[src/rtl/mux_fault_pkg.sv]
// Shared constants and state encoding for the MUX32 fault-injection campaign controller.
package mux_fault_pkg;

  localparam int unsigned WIDTH = 32;
  localparam int unsigned CNT_W = 16;

  localparam logic [31:0] DEF_SEED    = 32'hACE1_2468;
  localparam logic [31:0] LFSR_TAPS   = 32'h8020_0003;
  localparam logic [31:0] D2_SCRAMBLE = 32'h5555_5555;

  typedef enum logic [2:0] {
    ST_IDLE,
    ST_SEED,
    ST_CLEAN_RUN,
    ST_DRAIN_C,
    ST_FAULT_RUN,
    ST_DRAIN_F,
    ST_DONE
  } state_e;

endpackage

[src/rtl/mux_vec_gen.sv]
// Galois LFSR plus mapping of its state onto registered data1/data2/select vectors.
module mux_vec_gen
  import mux_fault_pkg::*;
#(
  parameter int unsigned      WIDTH    = 32,
  parameter logic [WIDTH-1:0] RST_SEED = WIDTH'(DEF_SEED)
) (
  input  logic             clk,
  input  logic             rst,
  input  logic             load,
  input  logic             step,
  input  logic [WIDTH-1:0] seed,
  output logic [WIDTH-1:0] data1,
  output logic [WIDTH-1:0] data2,
  output logic             select
);

  localparam int unsigned HALF = WIDTH / 2;

  logic [WIDTH-1:0] lfsr_q;
  logic [WIDTH-1:0] src;
  logic [WIDTH-1:0] src_next;

  // Vector source is the seed on a load, else the current LFSR state; advance it by one step.
  always_comb begin
    src      = load ? seed : lfsr_q;
    src_next = (src >> 1) ^ (src[0] ? WIDTH'(LFSR_TAPS) : '0);
  end

  // Present the source as a vector and move the LFSR on; hold everything otherwise.
  always_ff @(posedge clk or posedge rst) begin
    if (rst) begin
      lfsr_q <= RST_SEED;
      data1  <= '0;
      data2  <= '0;
      select <= 1'b0;
    end else if (load || step) begin
      lfsr_q <= src_next;
      data1  <= src;
      data2  <= {src[HALF-1:0], src[WIDTH-1:HALF]} ^ WIDTH'(D2_SCRAMBLE);
      select <= src[0] ^ src[WIDTH-1];
    end
  end

endmodule

[src/rtl/mux32_fault_campaign_ctrl.sv]
// Runs a clean pass then a faulted pass of LFSR vectors into the MUX32 netlist and scores mismatches.
module mux32_fault_campaign_ctrl #(
  parameter int unsigned WIDTH    = 32,
  parameter int unsigned CNT_W    = 16,
  parameter logic [31:0] DEF_SEED = 32'hACE1_2468
) (
  input  logic             clk_i,
  input  logic             rst_i,
  input  logic             start_i,
  input  logic             abort_i,
  input  logic [31:0]      seed_i,
  input  logic [CNT_W-1:0] num_vec_i,
  output logic [WIDTH-1:0] data1_o,
  output logic [WIDTH-1:0] data2_o,
  output logic             select_o,
  output logic             fault_o,
  input  logic [WIDTH-1:0] dut_data_i,
  output logic             busy_o,
  output logic             done_o,
  output logic             clean_err_o,
  output logic             detected_o,
  output logic [CNT_W-1:0] first_det_idx_o,
  output logic [CNT_W-1:0] mismatch_cnt_o
);
  import mux_fault_pkg::*;

  state_e           state;
  logic [CNT_W-1:0] n_q;
  logic [CNT_W-1:0] idx_q;
  logic [31:0]      seed_q;

  logic             cmp_valid_q;
  logic             cmp_fault_q;
  logic             cmp_mis_q;
  logic [CNT_W-1:0] cmp_idx_q;

  logic             run_c;
  logic             last_vec_c;
  logic             clean_err_c;
  logic             vg_load_c;
  logic             vg_step_c;
  logic [WIDTH-1:0] golden_c;

  // Control decodes; clean_err_c folds in the mismatch still waiting in the compare stage.
  always_comb begin
    run_c       = (state == ST_CLEAN_RUN) || (state == ST_FAULT_RUN);
    last_vec_c  = (idx_q == n_q - CNT_W'(1));
    clean_err_c = clean_err_o | (cmp_valid_q & ~cmp_fault_q & cmp_mis_q);
    vg_load_c   = !abort_i && (((state == ST_SEED) && (n_q != '0)) ||
                               ((state == ST_DRAIN_C) && !clean_err_c));
    vg_step_c   = !abort_i && run_c && !last_vec_c;
    golden_c    = select_o ? data2_o : data1_o;
  end

  mux_vec_gen #(
    .WIDTH    (WIDTH),
    .RST_SEED (WIDTH'(DEF_SEED))
  ) u_vec_gen (
    .clk    (clk_i),
    .rst    (rst_i),
    .load   (vg_load_c),
    .step   (vg_step_c),
    .seed   (WIDTH'(seed_q)),
    .data1  (data1_o),
    .data2  (data2_o),
    .select (select_o)
  );

  // Campaign sequencer with registered busy/done/fault.
  always_ff @(posedge clk_i or posedge rst_i) begin
    if (rst_i) begin
      state   <= ST_IDLE;
      busy_o  <= 1'b0;
      done_o  <= 1'b0;
      fault_o <= 1'b0;
      idx_q   <= '0;
      n_q     <= '0;
      seed_q  <= DEF_SEED;
    end else begin
      done_o <= 1'b0;
      if ((state != ST_IDLE) && abort_i) begin
        state   <= ST_IDLE;
        busy_o  <= 1'b0;
        fault_o <= 1'b0;
      end else begin
        case (state)
          ST_IDLE: begin
            if (start_i) begin
              n_q    <= num_vec_i;
              seed_q <= (seed_i == '0) ? DEF_SEED : seed_i;
              busy_o <= 1'b1;
              state  <= ST_SEED;
            end
          end
          ST_SEED: begin
            idx_q <= '0;
            if (n_q == '0) begin
              state  <= ST_DONE;
              done_o <= 1'b1;
            end else begin
              state <= ST_CLEAN_RUN;
            end
          end
          ST_CLEAN_RUN: begin
            if (last_vec_c) state <= ST_DRAIN_C;
            else            idx_q <= idx_q + CNT_W'(1);
          end
          ST_DRAIN_C: begin
            if (clean_err_c) begin
              state  <= ST_DONE;
              done_o <= 1'b1;
            end else begin
              state   <= ST_FAULT_RUN;
              fault_o <= 1'b1;
              idx_q   <= '0;
            end
          end
          ST_FAULT_RUN: begin
            if (last_vec_c) state <= ST_DRAIN_F;
            else            idx_q <= idx_q + CNT_W'(1);
          end
          ST_DRAIN_F: begin
            state   <= ST_DONE;
            done_o  <= 1'b1;
            fault_o <= 1'b0;
          end
          ST_DONE: begin
            state  <= ST_IDLE;
            busy_o <= 1'b0;
          end
          default: state <= ST_IDLE;
        endcase
      end
    end
  end

  // Capture the compare result of the vector currently on the netlist inputs.
  always_ff @(posedge clk_i or posedge rst_i) begin
    if (rst_i) begin
      cmp_valid_q <= 1'b0;
      cmp_fault_q <= 1'b0;
      cmp_mis_q   <= 1'b0;
      cmp_idx_q   <= '0;
    end else begin
      cmp_valid_q <= run_c && !abort_i;
      cmp_fault_q <= (state == ST_FAULT_RUN);
      cmp_mis_q   <= (dut_data_i != golden_c);
      cmp_idx_q   <= idx_q;
    end
  end

  // Accumulate compare results one cycle behind the vectors.
  always_ff @(posedge clk_i or posedge rst_i) begin
    if (rst_i) begin
      clean_err_o     <= 1'b0;
      detected_o      <= 1'b0;
      first_det_idx_o <= '0;
      mismatch_cnt_o  <= '0;
    end else if ((state == ST_IDLE) && start_i) begin
      clean_err_o     <= 1'b0;
      detected_o      <= 1'b0;
      first_det_idx_o <= '0;
      mismatch_cnt_o  <= '0;
    end else if (cmp_valid_q && cmp_mis_q) begin
      if (!cmp_fault_q) begin
        clean_err_o <= 1'b1;
      end else begin
        if (!detected_o) begin
          detected_o      <= 1'b1;
          first_det_idx_o <= cmp_idx_q;
        end
        if (mismatch_cnt_o != '1) mismatch_cnt_o <= mismatch_cnt_o + CNT_W'(1);
      end
    end
  end

endmodule

[config.mk]
export PLATFORM = asap7
export DESIGN_NAME = mux32_fault_campaign_ctrl
export DESIGN_NICKNAME = d
export VERILOG_FILES = /design/src/rtl/mux_fault_pkg.sv /design/src/rtl/mux_vec_gen.sv /design/src/rtl/mux32_fault_campaign_ctrl.sv
export SDC_FILE = /design/constraint.sdc
export NUM_CORES = 1
export LEC_CHECK = 0
export BUFFER_PORTS_ARGS = -buffer_cell BUFx4_ASAP7_75t_R
export CAP_MARGIN = 20
export CORE_MARGIN = 1
export CORE_UTILIZATION = 58
export CORNER = BC
export CTS_BUF_LIST = BUFx16f_ASAP7_75t_R
export DETAILED_ROUTE_END_ITERATION = 7
export GPL_TIMING_DRIVEN = 0
export PLACE_DENSITY = 0.83
export SYNTH_ARGS = -nofsm -noshare
export SYNTH_HDL_FRONTEND = slang
export SYNTH_HIERARCHICAL = 1
export SYNTH_MINIMUM_KEEP_SIZE = 0
export SYNTH_SLANG_ARGS = --single-unit
[constraint.sdc]
# times in ps, capacitances in fF
create_clock -name clk_i -period 460 [get_ports clk_i]
set_input_delay 92 -clock clk_i [delete_from_list [all_inputs] [get_ports clk_i]]
set_output_delay 92 -clock clk_i [all_outputs]
set_load 2 [all_outputs]
======== Word level (Yosys, flattened, before mapping) ========
Index checks and enable logic that the tools add are counted.
storage, ports and cells
  register bits ........................... 220
  input bits .............................. 84
  output and inout bits ................... 102
operators by class
  $add $sub $neg .......................... 3
  equality and inequality tests ........... 17
  muxes and demuxes ....................... 38
  bitwise operators ....................... 8
  reduce and logical (&&, ||, !) cells .... 35
operators with widths
  operator                                            count
  2-to-1 mux 16 bit                                   10
  2-to-1 mux 32 bit                                   4
  case mux 16 bit (3 select lines)                    1
  adder 16 x 1 -> 16 bit, second input constant       2
  zero test 32 bit                                    1
  != test 32 bit                                      1
  bitwise XOR 31 x 32 -> 32 bit                       1
  case mux 3 bit (6 select lines)                     1
  == test 16 bit                                      1
  zero test 16 bit                                    1
  != test 16 bit, second input constant               1
  inverter 16 bit                                     1
  nonzero test 16 bit                                 1
  subtractor 16 x 1 -> 16 bit, second input constant  1
  2-to-1 mux 3 bit                                    5
  2-to-1 mux 1 bit                                    13
  AND reduction 3 bit                                 4
  nonzero test 3 bit                                  4
  == test 3 bit, second input constant                3
  != test 3 x 2 -> 1 bit, second input constant       3
  logical AND 1 bit                                   8
  AND reduction 2 bit                                 4
  == test 3 x 2 -> 1 bit, second input constant       2
  nonzero test 2 bit                                  3
  16 further kinds                                    25

======== Longest topological paths before layout ========
Gate-level depths: netlist of run 1.
  depth after elaboration ................. 11
  gate-level depth with buffers ........... 14
  gate-level depth less buffers ........... 10

======== Cells and area by module ========
The synthesis of run 1 kept the hierarchy.
modules (own cells, without submodules)
  module                     times used  cells an instance  area an instance (um^2)  seq. area each (um^2)
  mux32_fault_campaign_ctrl  1           699                101.696                  46.627
  mux_vec_gen                1           341                47.764                   24.261

======== Least setup slack after synthesis of run 1 ========
No wires, ideal clock.
  path kind ............................... register to register
  from .................................... reg n_q[2]
  to ...................................... reg u_vec_gen.lfsr_q[0]
  setup time .............................. 14.7 ps
  arrival time ............................ 321.1 ps
  data required time ...................... 445.3 ps
  path slack .............................. 124.2 ps
  stages on the path, launching flop included .. 14
  path buffers ............................ 4
  period minus slack after synthesis ...... 335.8 ps
  cells stage by stage .................... DFFASRHQNx1 AND4x1 BUFx4f AND5x1 AOI21x1 OA221x2 NAND3x1 OA21x2 BUFx4f BUFx6f BUFx6f AND3x1 AO21x1 XNOR2x2
RTL lines
  item                         line                             text
  start, declared              mux32_fault_campaign_ctrl.sv:28  logic [CNT_W-1:0] n_q;
  start signal, assigned       mux32_fault_campaign_ctrl.sv:89  n_q <= num_vec_i;
  subtractor 16 x 1 -> 16 bit  mux32_fault_campaign_ctrl.sv:47  last_vec_c = (idx_q == n_q - CNT_W'(1));
  == test 16 bit               mux32_fault_campaign_ctrl.sv:47
  zero test 1 bit              mux32_fault_campaign_ctrl.sv:51  vg_step_c = !abort_i && run_c && !last_vec_c;
  logical AND 1 bit            mux32_fault_campaign_ctrl.sv:51
  net vg_step_c                mux32_fault_campaign_ctrl.sv:41  logic vg_step_c;
  logical OR 1 bit             mux_vec_gen.sv:37                end else if (load || step) begin
  end signal, assigned         mux_vec_gen.sv:38                lfsr_q <= src_next;
  end, declared                mux_vec_gen.sv:20                logic [WIDTH-1:0] lfsr_q;
The timed path passes the listed nets, and every way through them passes these cells.
A chain may end at the register's enable or synchronous reset.

======== Final worst setup path of run 1 ========
  from .................................... reg n_q[2]
  to ...................................... reg u_vec_gen.lfsr_q[3]
Same word-level chain as after synthesis.

==> run metrics, run 1 <==
startpoint of the most critical setup path n_q[2]$_DFFE_PP0P_; Final Max Slew Viols 0; post-CTS setup buffers 0; P per Cell Area 15600 nW/um^2; pin count of the biggest net entering global routing 59; reg-to-reg critical path endpoint u_vec_gen/lfsr_q[3]$_DFFE_PP1P_; total grt overflow 0; final hold vios 0; cts-stage hold buffer count 0; Die Ht 18.1 um; CP endpoint kind flop; FF-to-FF setup slack 86 ps; Min-Delay Path Class reg -> reg; maximum level of the CTS H-tree 4; max-cap viol count 0; Synth cell types 43; Critical Path Start Type flop; global-route total usage across every layer 12.9%; start point of the worst hold path cmp_idx_q[5]$_DFF_PP0_; CTS tree built; most common cell in the netlist DFFASRHQNx1; Commonest cells post-synth DFFASRHQNx1, INVx1, AO21x1, OA21x2, BUFx2; antenna-violating nets left 0; transition at the pin with the smallest max-transition slack 137 ps; data required time at the worst endpoint 491 ps; clock buffer count from CTS 17; outcome complete, no violations; floorplan row count 59; post-synth top area share 47.4%; setup repair after global routing missed its margin no; data arrival at the endpoint of the critical path 404 ps; crit path capture u_vec_gen/lfsr_q[3]$_DFFE_PP1P_; Core Footprint 255 sq um; Setup Skew 7.99 ps; Max FO, Critical Path 10; post-cts gate resize count 0; first-pass GRT wire length 5.33 mm; number of inserted diodes 0; P_leak 101 nW; Max-Slew Margin vs Limit 57.3%; worst-path cell chain AND4x1 > BUFx4f > AND5x1 > AOI21x1 > OA221x2 > NAND3x1 > OA21x2 > BUFx4f > BUFx6f > BUFx6f > AND3x1 > AO21x1 > AO21x1; buffers added on ports 184; initial cell density of the core 58.7%; detailed-route wire length 3.47 mm; violation count after the first detailed-route iteration 352; number of cells produced by synthesis 1040; final routed wire length divided by cell count 2.22 um; crit path max-delay cell type DFFASRHQNx1; register bit total from synthesis 187; fin nets 1515; Pwr Total 2.95 mW; register area 70.9 sq um; largest stage delay on the critical path 58 ps; Period minus WS final 374 ps; # clock sinks 187; Synthesis Warnings 33; clock edge transition at the registers on the reported setup and hold paths 15 ps; Max Clk Rate 2.68 GHz; Routability Congestion 0.594; routed via count divided by cell count 7.18; vias in the first global route 10200; fraction of synthesis flops using an asynchronous set or reset pin 100%; die outline width 18.1 um; dominant register cell in the synthesized netlist DFFASRHQNx1; clock latency on the worst-skew pair 50 ps; share of final-layout standard cells stronger than drive strength 1 40.2%; library cell occupying the most area in the post-synthesis netlist DFFASRHQNx1; router iterations before antenna repair 4; sum of negative setup slack 0 ps; length in cells of the worst reg-to-reg path 13; ratio of final minimum period to clock period 81.2%; I/O pins 186; synth top area cells DFFASRHQNx1, AO21x1, OA21x2; relative area change from synthesis to final layout 26.7%; clock root cell BUFx16f; CP Class reg -> reg; area occupied by multi-input gates 64.0 sq um; mapped cell area 149 sq um; maximum vdd ir drop 9.47 mV; Vias 11200; FF-to-FF Start n_q[2]$_DFFE_PP0P_; filler instances 1222; Clock Path Buffers 2; drc violations 0; hpwl dp 2.71 mm; count of final setup violators 0; portion of the post-synthesis area used by sequential elements 47.4%; Die Footprint 326 sq um; average cell area after synthesis 0.144 sq um
[sequential cells by signal (all words and copies together), names as in the netlist, 3 cells and up]
name and count:
seed_q 32, u_vec_gen/data1 31, u_vec_gen/data2 17, cmp_idx_q 16, first_det_idx_o 16, idx_q 16, mismatch_cnt_o 16, n_q 16
u_vec_gen/lfsr_q 15, state 3
[worst max-delay path: cells and delay by family, from the launching register on]
family	cells	cell delay, ps
flip-flops	1	58
AO/OA/AOI/OAI	5	108
buffers and inverters	4	79
AND/OR/NAND/NOR	4	102
[per-stage QoR]
step                      utilization [%]  hold slack [ps]  area (sq um)  std cells  setup WS [ps]
after detailed placement             71.0             35.1           181       1530           97.9
after global placement               70.6             34.8           180       1527          -62.7
after floorplan                         -             34.7           158       1225           33.9
final                                74.4             29.8           189       1562           86.3
after CTS                            74.4             32.9           189       1562           89.8
after global routing                 74.4             30.2           189       1562           77.1
[final cells by class]
type | count | area share [%]
sequential | 187 | 37.4
multi-input combinational | 601 | 33.8
timing repair buffer | 187 | 10.4
tie | 187 | 4.32
buffer | 89 | 3.87
inverter | 161 | 3.78
clock buffer | 17 | 2.88
tap | 118 | 1.82
clock inverter | 15 | 1.64
[cell families (layout without fill, tap and decap cells)]
family	Yosys count	in the layout	synth area share (%)
AND/OR/NAND/NOR	248	248	15.6
AO/OA/AOI/OAI	297	297	21.2
buffers and inverters	250	469	9.66
flip-flops	187	187	47.4
XOR/XNOR	56	56	6.01
other	2	187	0.0585
[placed cells by master (no fill, tap or decap), drive strengths merged]
master       n
AO22         5
AO32         7
NAND2       50
NOR2        26
AO221        4
AND2        50
OR4         19
AOI21       21
OR2         31
OR3         19
AND5         4
OA22        13
AOI211       2
TIEHI      187
OAI21        8
NAND3        4
XOR2        36
OR5         13
INV        169
AO21       119
OA21        77
OAI22       16
OA221        1
OA211       21
AO31         2
DFFASRHQN  187
AND4        12
XNOR2       20
AND3        20
BUF        293
AOI221       1
CKINVDC      7
[worst min path at each step]
stage                                                  to  cells after the start
final                      first_det_idx_o[5]$_DFFE_PP0P_                      1
after global routing      first_det_idx_o[10]$_DFFE_PP0P_                      1
after CTS                  first_det_idx_o[5]$_DFFE_PP0P_                      1
after detailed placement   first_det_idx_o[9]$_DFFE_PP0P_                      1
after global placement     first_det_idx_o[2]$_DFFE_PP0P_                      1
after floorplan            first_det_idx_o[0]$_DFFE_PP0P_                      1
[power breakdown]
group / total [mW] / internal, mW / switching [mW]
registers: 0.856 / 0.756 / 0.0999
clock network: 0.660 / 0.366 / 0.293
logic: 1.44 / 0.807 / 0.632
total: 2.95 / 1.93 / 1.03
[per-layer routing]
| metal | routed length (um) | vias up | share of wire, % | global-route usage [%] |
|---|---|---|---|---|
| M1 | - | 4012 | - | - |
| M2 | 1130 | 6174 | 33 | 29.9 |
| M3 | 1700 | 928 | 49 | 26.2 |
| M4 | 516 | 104 | 15 | 4.11 |
| M5 | 121 | 0 | 3.5 | 3.34 |
| M6 | 0 | 0 | 0 | 0 |
| M7 | 0 | - | 0 | 0 |
Note: power is estimated with default switching activity, not from simulation.
==> run 2: changes to the inputs <==
--- a/config.mk
+++ b/config.mk
@@ -8,12 +8,12 @@
 export BUFFER_PORTS_ARGS = -buffer_cell BUFx4_ASAP7_75t_R
 export CAP_MARGIN = 20
 export CORE_MARGIN = 1
-export CORE_UTILIZATION = 58
+export CORE_UTILIZATION = 52
 export CORNER = BC
 export CTS_BUF_LIST = BUFx16f_ASAP7_75t_R
 export DETAILED_ROUTE_END_ITERATION = 7
 export GPL_TIMING_DRIVEN = 0
-export PLACE_DENSITY = 0.83
+export PLACE_DENSITY = 0.78
 export SYNTH_ARGS = -nofsm -noshare
 export SYNTH_HDL_FRONTEND = slang
 export SYNTH_HIERARCHICAL = 1
==> constraint.sdc (replaced) <==
# times in ps, capacitances in fF
create_clock -name clk_i -period 310 [get_ports clk_i]
set_input_delay 62 -clock clk_i [delete_from_list [all_inputs] [get_ports clk_i]]
set_output_delay 62 -clock clk_i [all_outputs]
set_load 2 [all_outputs]
==> run metrics, run 2 (synthesis gave the netlist of run 1 again) <==
fin nets 1544 (+1.9%); flip-flop count of the largest register, all copies and words added 32 (unchanged); length in cells of the worst reg-to-reg path 13 (unchanged); final routed wire length divided by cell count 2.24 um (+0.69%); hpwl dp 2.75 mm (+1.4%); final hold vios 0 (unchanged); register with the highest flop count seed_q; I/O pins 186 (unchanged); internal power contribution 2.90 mW (+50%); Max-Slew Margin vs Limit 61.4% (+4.1 points); clock network fraction of total power 21.9% (-0.4 points); die outline width 19.0 um (+5.0%); commonest cells after routing, fill and taps aside DFFASRHQNx1, TIEHIx1, BUFx4; Die Footprint 359 sq um (+10%); share of final-layout standard cells stronger than drive strength 1 42.2% (+2.1 points); count of final setup violators 0 (unchanged); clock latency on the worst-skew pair 50 ps (about the same); vias in the first global route 10100 (-0.96%); outcome complete, no violations; drc violations 0 (unchanged); data required time at the worst endpoint 342 ps (-149 ps); combinational fraction of design power 49.6% (+0.9 points); # clock sinks 187 (unchanged); sum of negative setup slack 0 ps (unchanged); FF-to-FF setup slack 3 ps (-83 ps); Regs by FF count seed_q (32), u_vec_gen/data1 (31), u_vec_gen/data2 (17); P_leak 105 nW (+3.8%); setup repair after global routing missed its margin yes; data arrival at the endpoint of the critical path 339 ps (-65 ps); antenna-violating nets left 0 (unchanged); Setup Skew 6.31 ps (-1.68 ps); final instance area 193 sq um (+2.0%); maximum vdd ir drop 9.97 mV (+5.3%); Min-Delay Path Class in -> reg; startpoint of the most critical setup path n_q[2]$_DFFE_PP0P_; pin count of the biggest net entering global routing 56 (-5.1%); maximum level of the CTS H-tree 4 (unchanged); total grt overflow 0 (unchanged); global-route total usage across every layer 12.0% (-0.90 points); cts-stage hold buffer count 0 (unchanged); reg-to-reg critical path endpoint u_vec_gen/lfsr_q[21]$_DFFE_PP1P_; switching power 1.53 mW (+49%); first-pass GRT wire length 5.46 mm (+2.4%); Core Footprint 283 sq um (+11%); ratio of final minimum period to clock period 99.1% (+18 points); relative area change from synthesis to final layout 29.2%; routed via count divided by cell count 7.03 (-2.1%); Die Ht 19.0 um (+5.0%); Critical Path Start Type flop; floorplan row count 62 (+5.1%); Vias 11200 (+0.080%); CP Class reg -> reg; Max Clk Rate 3.26 GHz (+22%); Routability Congestion 0.582 (-2.0%); Period minus WS final 307 ps (-66.6 ps); transition at the pin with the smallest max-transition slack 123 ps (-13.2 ps); CP endpoint kind flop; part of the power in registers 28.5% (-0.5 points); Max FO, Critical Path 6 (-4); violation count after the first detailed-route iteration 306 (-13%); clock edge transition at the registers on the reported setup and hold paths 14 ps (about the same); Final Max Slew Viols 0 (unchanged); clock buffer count from CTS 17 (unchanged); initial cell density of the core 52.8% (-5.9 points); CTS tree built; switching part of the total power 34.5% (-0.15 points); P per Cell Area 22900 nW/um^2 (+47%); number of inserted diodes 0 (unchanged); buffers added on ports 184 (unchanged); FF-to-FF Start n_q[2]$_DFFE_PP0P_; Clock Path Buffers 2 (unchanged); detailed-route wire length 3.57 mm (+2.9%); placed inst area 181 sq um (+0.38%); clock root cell BUFx16f; max-cap viol count 0 (unchanged); router iterations before antenna repair 4 (unchanged); crit path capture u_vec_gen/lfsr_q[21]$_DFFE_PP1P_
==> run 2: changes by cell type in the layout (fill, tap and decap cells not counted), moves of 3 or more <==
cell / change
AND4x1: -3
AND4x2: +3
AO21x1: -6
AO21x2: +6
BUFx3: +27
BUFx6f: +3
CKINVDCx5p33: +5
CKINVDCx6p67: -3
INVx5: -3
==> run 2: metal layers <==
layer	vias up	wire length (um)	GRT usage, %	share of wire [%]
M7	-	0	0	0
M2	6122	1240	27.8	35
M1	4070	-	-	-
M5	0	83	2.76	2.3
M4	88	472	3.90	13
M6	0	0	0	0
M3	947	1780	24.5	50
==> run 2: worst max-delay path, cell delays in order (launching register included) <==
cell and delay (ps):
DFFASRHQNx1 43, AND4x2 31, BUFx6f 16, BUFx6f 13
NAND2x2 7, OR4x1 29, NAND2x1 16, NAND3x1 11
OA21x2 24, BUFx6f 18, OR2x2 18, OA211x2 31
AOI211x1 13, AO21x2 15
==> run 2: worst min-delay path by stage <==
stage,start,end,slack (ps),cells past startpoint
floorplan,cmp_idx_q[0]$_DFF_PP0_,first_det_idx_o[0]$_DFFE_PP0P_,35,1
global placement,cmp_idx_q[11]$_DFF_PP0_,first_det_idx_o[11]$_DFFE_PP0P_,35,1
detailed placement,cmp_idx_q[2]$_DFF_PP0_,first_det_idx_o[2]$_DFFE_PP0P_,35,1
CTS,num_vec_i[12],n_q[12]$_DFFE_PP0P_,27,3
global route,num_vec_i[12],n_q[12]$_DFFE_PP0P_,27,3
finish,num_vec_i[12],n_q[12]$_DFFE_PP0P_,29,3
==> run 2: power groups by stage <==
stage               Clock [mW]  Combinational, mW  Sequential (mW)
finish                   0.970               2.20             1.26
global route              1.00               2.27             1.27
CTS                      0.972               2.18             1.26
detailed placement           0               2.13             1.29
global placement             0               2.11             1.29
floorplan                    0               1.61             1.27
==> run 2: area by class of cell <==
type | instances | area (sq um)
timing repair buffer | 217 | 22.6
multi-input combinational | 601 | 64.4
sequential | 187 | 70.9
tie | 187 | 8.18
clock inverter | 15 | 3.18
tap | 124 | 3.62
inverter | 161 | 7.17
clock buffer | 17 | 5.45
fill | 1439 | 89.9
buffer | 88 | 7.54
==> run 2: through the flow <==
| step | power [mW] | hold slack (ps) | cells | setup WS [ps] | utilization (%) |
|---|---|---|---|---|---|
| 3_3_place_gp | 3.40 | 34.8 | 1533 | -38.0 | 63.8 |
| 6_report | 4.43 | 29.2 | 1597 | 2.87 | 68.2 |
| 5_1_grt | 4.55 | 27.2 | 1597 | -3.02 | 68.2 |
| 3_5_place_dp | 3.42 | 35.3 | 1536 | -40.9 | 64.1 |
| 2_1_floorplan | 2.88 | 34.7 | 1225 | -14.8 | - |
| 4_1_cts | 4.42 | 27.3 | 1590 | 3.44 | 67.9 |
==> run 2: repair_timing <==
| action | 4_1_cts | 5_1_grt |
|---|---|---|
| gates cloned | 3 | 1 |
| setup buffers | 20 | 6 |
| resized for setup | 12 | 10 |
| pin swaps | 5 | 10 |
| endpoints found under the setup margin | 65 | 52 |
==> run 3: changes to the inputs <==
--- a/config.mk
+++ b/config.mk
@@ -5,15 +5,16 @@
 export SDC_FILE = /design/constraint.sdc
 export NUM_CORES = 1
 export LEC_CHECK = 0
+export ABC_AREA = 1
 export BUFFER_PORTS_ARGS = -buffer_cell BUFx4_ASAP7_75t_R
 export CAP_MARGIN = 20
 export CORE_MARGIN = 1
-export CORE_UTILIZATION = 52
+export CORE_UTILIZATION = 53
 export CORNER = BC
 export CTS_BUF_LIST = BUFx16f_ASAP7_75t_R
 export DETAILED_ROUTE_END_ITERATION = 7
 export GPL_TIMING_DRIVEN = 0
-export PLACE_DENSITY = 0.78
+export PLACE_DENSITY = 0.79
 export SYNTH_ARGS = -nofsm -noshare
 export SYNTH_HDL_FRONTEND = slang
 export SYNTH_HIERARCHICAL = 1
==> run metrics, run 3 <==
outcome finished with violations; failing checks setup timing; part of the power in registers 26.0% (-2.5 points); data required time at the worst endpoint 341 ps (about the same); switching power 2.20 mW (+44%); global-route total usage across every layer 11.8% (-0.19 points); Synthesis Warnings 33 (unchanged); area occupied by multi-input gates 71.2 sq um (+10%); Commonest cells post-synth INVx1, DFFASRHQNx1, AO21x1, NOR2x1, NAND2x1; detailed-route wire length 3.62 mm (+1.3%); combinational fraction of design power 57.9% (+8.3 points); Max FO, Critical Path 6 (unchanged); # clock sinks 187 (unchanged); fin util 67.3% (-0.94 points); ratio of final minimum period to clock period 101% (+2.4 points); CTS tree built; most common library cell in the layout ignoring fill and taps INVx1; Max Clk Rate 3.18 GHz (-2.4%); length in cells of the worst reg-to-reg path 15 (+2); transition at the pin with the smallest max-transition slack 126 ps (+2.88 ps); commonest cells after routing, fill and taps aside INVx1, DFFASRHQNx1, TIEHIx1; cell depth of the worst hold path 2 (-1); placed inst area 192 sq um (+5.9%); buffers added on ports 185 (+0.54%); clock buffer count from CTS 17 (unchanged); Final Max Slew Viols 0 (unchanged); total grt overflow 0 (unchanged); portion of the post-synthesis area used by sequential elements 44.3% (-3.1 points); CP Class reg -> reg; internal power contribution 3.26 mW (+12%); final routed wire length divided by cell count 2.09 um (-6.4%); switching part of the total power 40.3% (+5.8 points); P per Cell Area 27100 nW/um^2 (+18%); initial cell density of the core 53.4% (+0.60 points); worst-path cell chain NAND2x2 > NOR2x2 > NAND2x2 > NOR2x2 > OAI21x1 > OAI21x1 > NAND2x1 > INVx2 > NAND2x2 > OA21x2 > NOR2x2 > BUFx6f > BUFx12f > AO21x1 > OAI22x1; max-cap viol count 0 (unchanged); FF-to-FF Start n_q[1]$_DFFE_PP0P_; setup repair after global routing missed its margin yes; mapped cell area 160 sq um (+7.1%); sum of negative setup slack -16.4 ps (-16.4 ps); CP endpoint kind flop; clock root cell BUFx16f; start point of the worst hold path num_vec_i[4]; routed via count divided by cell count 6.75 (-4.0%); cts-stage hold buffer count 0 (unchanged); Clock Path Buffers 2 (unchanged); violation count after the first detailed-route iteration 213 (-30%); hpwl dp 2.85 mm (+3.5%); number of cells produced by synthesis 1166 (+12%); clock edge transition at the registers on the reported setup and hold paths 15 ps (about the same); die outline width 19.4 um (+2.2%); Max-Slew Margin vs Limit 60.5% (-0.90 points); number of inserted diodes 0 (unchanged); FF-to-FF setup slack -5 ps (-8 ps); fraction of synthesis flops using an asynchronous set or reset pin 100% (unchanged); vias in the first global route 10700 (+5.2%); synth top area cells DFFASRHQNx1, AO21x1, INVx1; Critical Path Start Type flop; average cell area after synthesis 0.137 sq um (-4.5%); final instance area 202 sq um (+4.4%); register bit total from synthesis 187 (unchanged); drc violations 0 (unchanged); Setup Skew 9.66 ps (+3.35 ps); P_leak 105 nW (about the same); share of final-layout standard cells stronger than drive strength 1 29.7% (-13 points); crit path max-delay cell type DFFASRHQNx1; relative area change from synthesis to final layout 25.9%; Die Ht 19.4 um (+2.2%); Synth cell types 40 (-7.0%); Vias 11700 (+3.8%); register with the highest flop count seed_q; post-route setup slack -4.64 ps (-7.50 ps); final hold vios 0 (unchanged); post-synth top area share 44.3% (-3.1 points); register area 70.9 sq um (unchanged); router iterations before antenna repair 4 (unchanged); clock latency on the worst-skew pair 52 ps (+2 ps); largest stage delay on the critical path 51 ps (+8 ps); filler instances 1551 (+7.8%); count of final setup violators 11 (+11); first-pass GRT wire length 5.55 mm (+1.7%); most common cell in the netlist INVx1; Routability Congestion 0.589 (+1.3%); I/O pins 186 (unchanged); clock network fraction of total power 16.1% (-5.8 points); Die Footprint 375 sq um (+4.5%); data arrival at the endpoint of the critical path 346 ps (+6 ps); reg-to-reg critical path endpoint u_vec_gen/data1[21]$_DFFE_PP0P_; library cell occupying the most area in the post-synthesis netlist DFFASRHQNx1; Min-Delay Path Class in -> reg; Period minus WS final 315 ps (+7.50 ps); pin count of the biggest net entering global routing 57 (+1.8%); maximum level of the CTS H-tree 4 (unchanged); Core Footprint 300 sq um (+5.9%); fin nets 1673 (+8.4%); dominant register cell in the synthesized netlist DFFASRHQNx1; maximum vdd ir drop 10.3 mV (+3.4%); floorplan row count 64 (+3.2%); hold worst-path end n_q[4]$_DFFE_PP0P_; antenna-violating nets left 0 (unchanged); Regs by FF count seed_q (32), u_vec_gen/data1 (31), u_vec_gen/data2 (17); flip-flop count of the largest register, all copies and words added 32 (unchanged); dpl ws -52.0 ps (-11.1 ps)
run 3: cell count changes after synthesis, sizes merged, moves of 24 or more:
| cell | delta |
|---|---|
| OR2 | -24 |
| OAI21 | +28 |
| NOR2 | +87 |
| NAND2 | +35 |
| AND2 | -34 |
| OA21 | -50 |
| XOR2 | +26 |
| INV | +78 |
run 3: logic make-up (layout without fill, tap and decap cells):
| group | after synthesis | in the layout | share of synthesized area, % |
|---|---|---|---|
| AO/OA/AOI/OAI | 291 | 291 | 19.9 |
| XOR/XNOR | 65 | 65 | 6.52 |
| buffers and inverters | 326 | 574 | 11.2 |
| flip-flops | 187 | 187 | 44.3 |
| other | 2 | 187 | 0.0547 |
| AND/OR/NAND/NOR | 295 | 296 | 18.0 |
run 3: power groups by stage:
stage	Clock (mW)	Combinational, mW	Sequential, mW
3_3_place_gp	0	2.95	1.45
3_5_place_dp	0	2.99	1.45
5_1_grt	0.909	3.28	1.43
4_1_cts	0.881	3.10	1.42
6_report	0.878	3.16	1.42
2_1_floorplan	0	2.38	1.42
run 3: metal layers:
metal	wire [um]	GRT usage, %	vias to the layer above
M7	0	0	-
M6	0	0	0
M5	82	2.34	0
M4	520	3.62	98
M3	1780	24.1	884
M2	1240	27.8	6353
M1	-	-	4323
run 3: stage by stage:
stage               instances  total power [mW]  hold WS [ps]
floorplan                1351              3.80          36.9
global placement         1664              4.40          38.6
detailed placement       1667              4.44          38.7
CTS                      1719              5.40          28.3
global route             1728              5.62          25.1
finish                   1728              5.46          27.6
run 3: area by class of cell:
| cell class | count | area share (%) |
|---|---|---|
| plain buffers | 85 | 3.92 |
| clock buffers | 17 | 2.71 |
| clock inverters | 13 | 0.398 |
| inverters | 239 | 5.26 |
| multi-input cells | 652 | 35.3 |
| flip-flops and latches | 187 | 35.2 |
| well taps | 128 | 1.85 |
| tie cells | 187 | 4.06 |
| repair buffers | 220 | 11.3 |
run 3: how the worst max path moves through the flow:
stage / start / to / cells after the start
after floorplan: n_q[1]$_DFFE_PP0P_ / u_vec_gen/data1[3]$_DFFE_PP0P_ / 17
after global placement: n_q[1]$_DFFE_PP0P_ / u_vec_gen/data1[21]$_DFFE_PP0P_ / 17
after detailed placement: n_q[1]$_DFFE_PP0P_ / u_vec_gen/data1[21]$_DFFE_PP0P_ / 17
after CTS: n_q[3]$_DFFE_PP0P_ / u_vec_gen/data1[21]$_DFFE_PP0P_ / 16
after global routing: n_q[1]$_DFFE_PP0P_ / u_vec_gen/data1[21]$_DFFE_PP0P_ / 15
final: n_q[1]$_DFFE_PP0P_ / u_vec_gen/data1[21]$_DFFE_PP0P_ / 15
run 3: what timing repair did:
item                       4_1_cts  5_1_grt
setup endpoints to repair       64       64
pin swaps                       11       11
gates cloned                     3        3
setup buffers                   20        7
resized for setup                6       14
run 3: critical path: cells and delay by family, from the launching register on:
family,cells,cell delay [ps]
compound gates,5,77
buf+inv,3,43
flops,1,51
simple gates,7,111
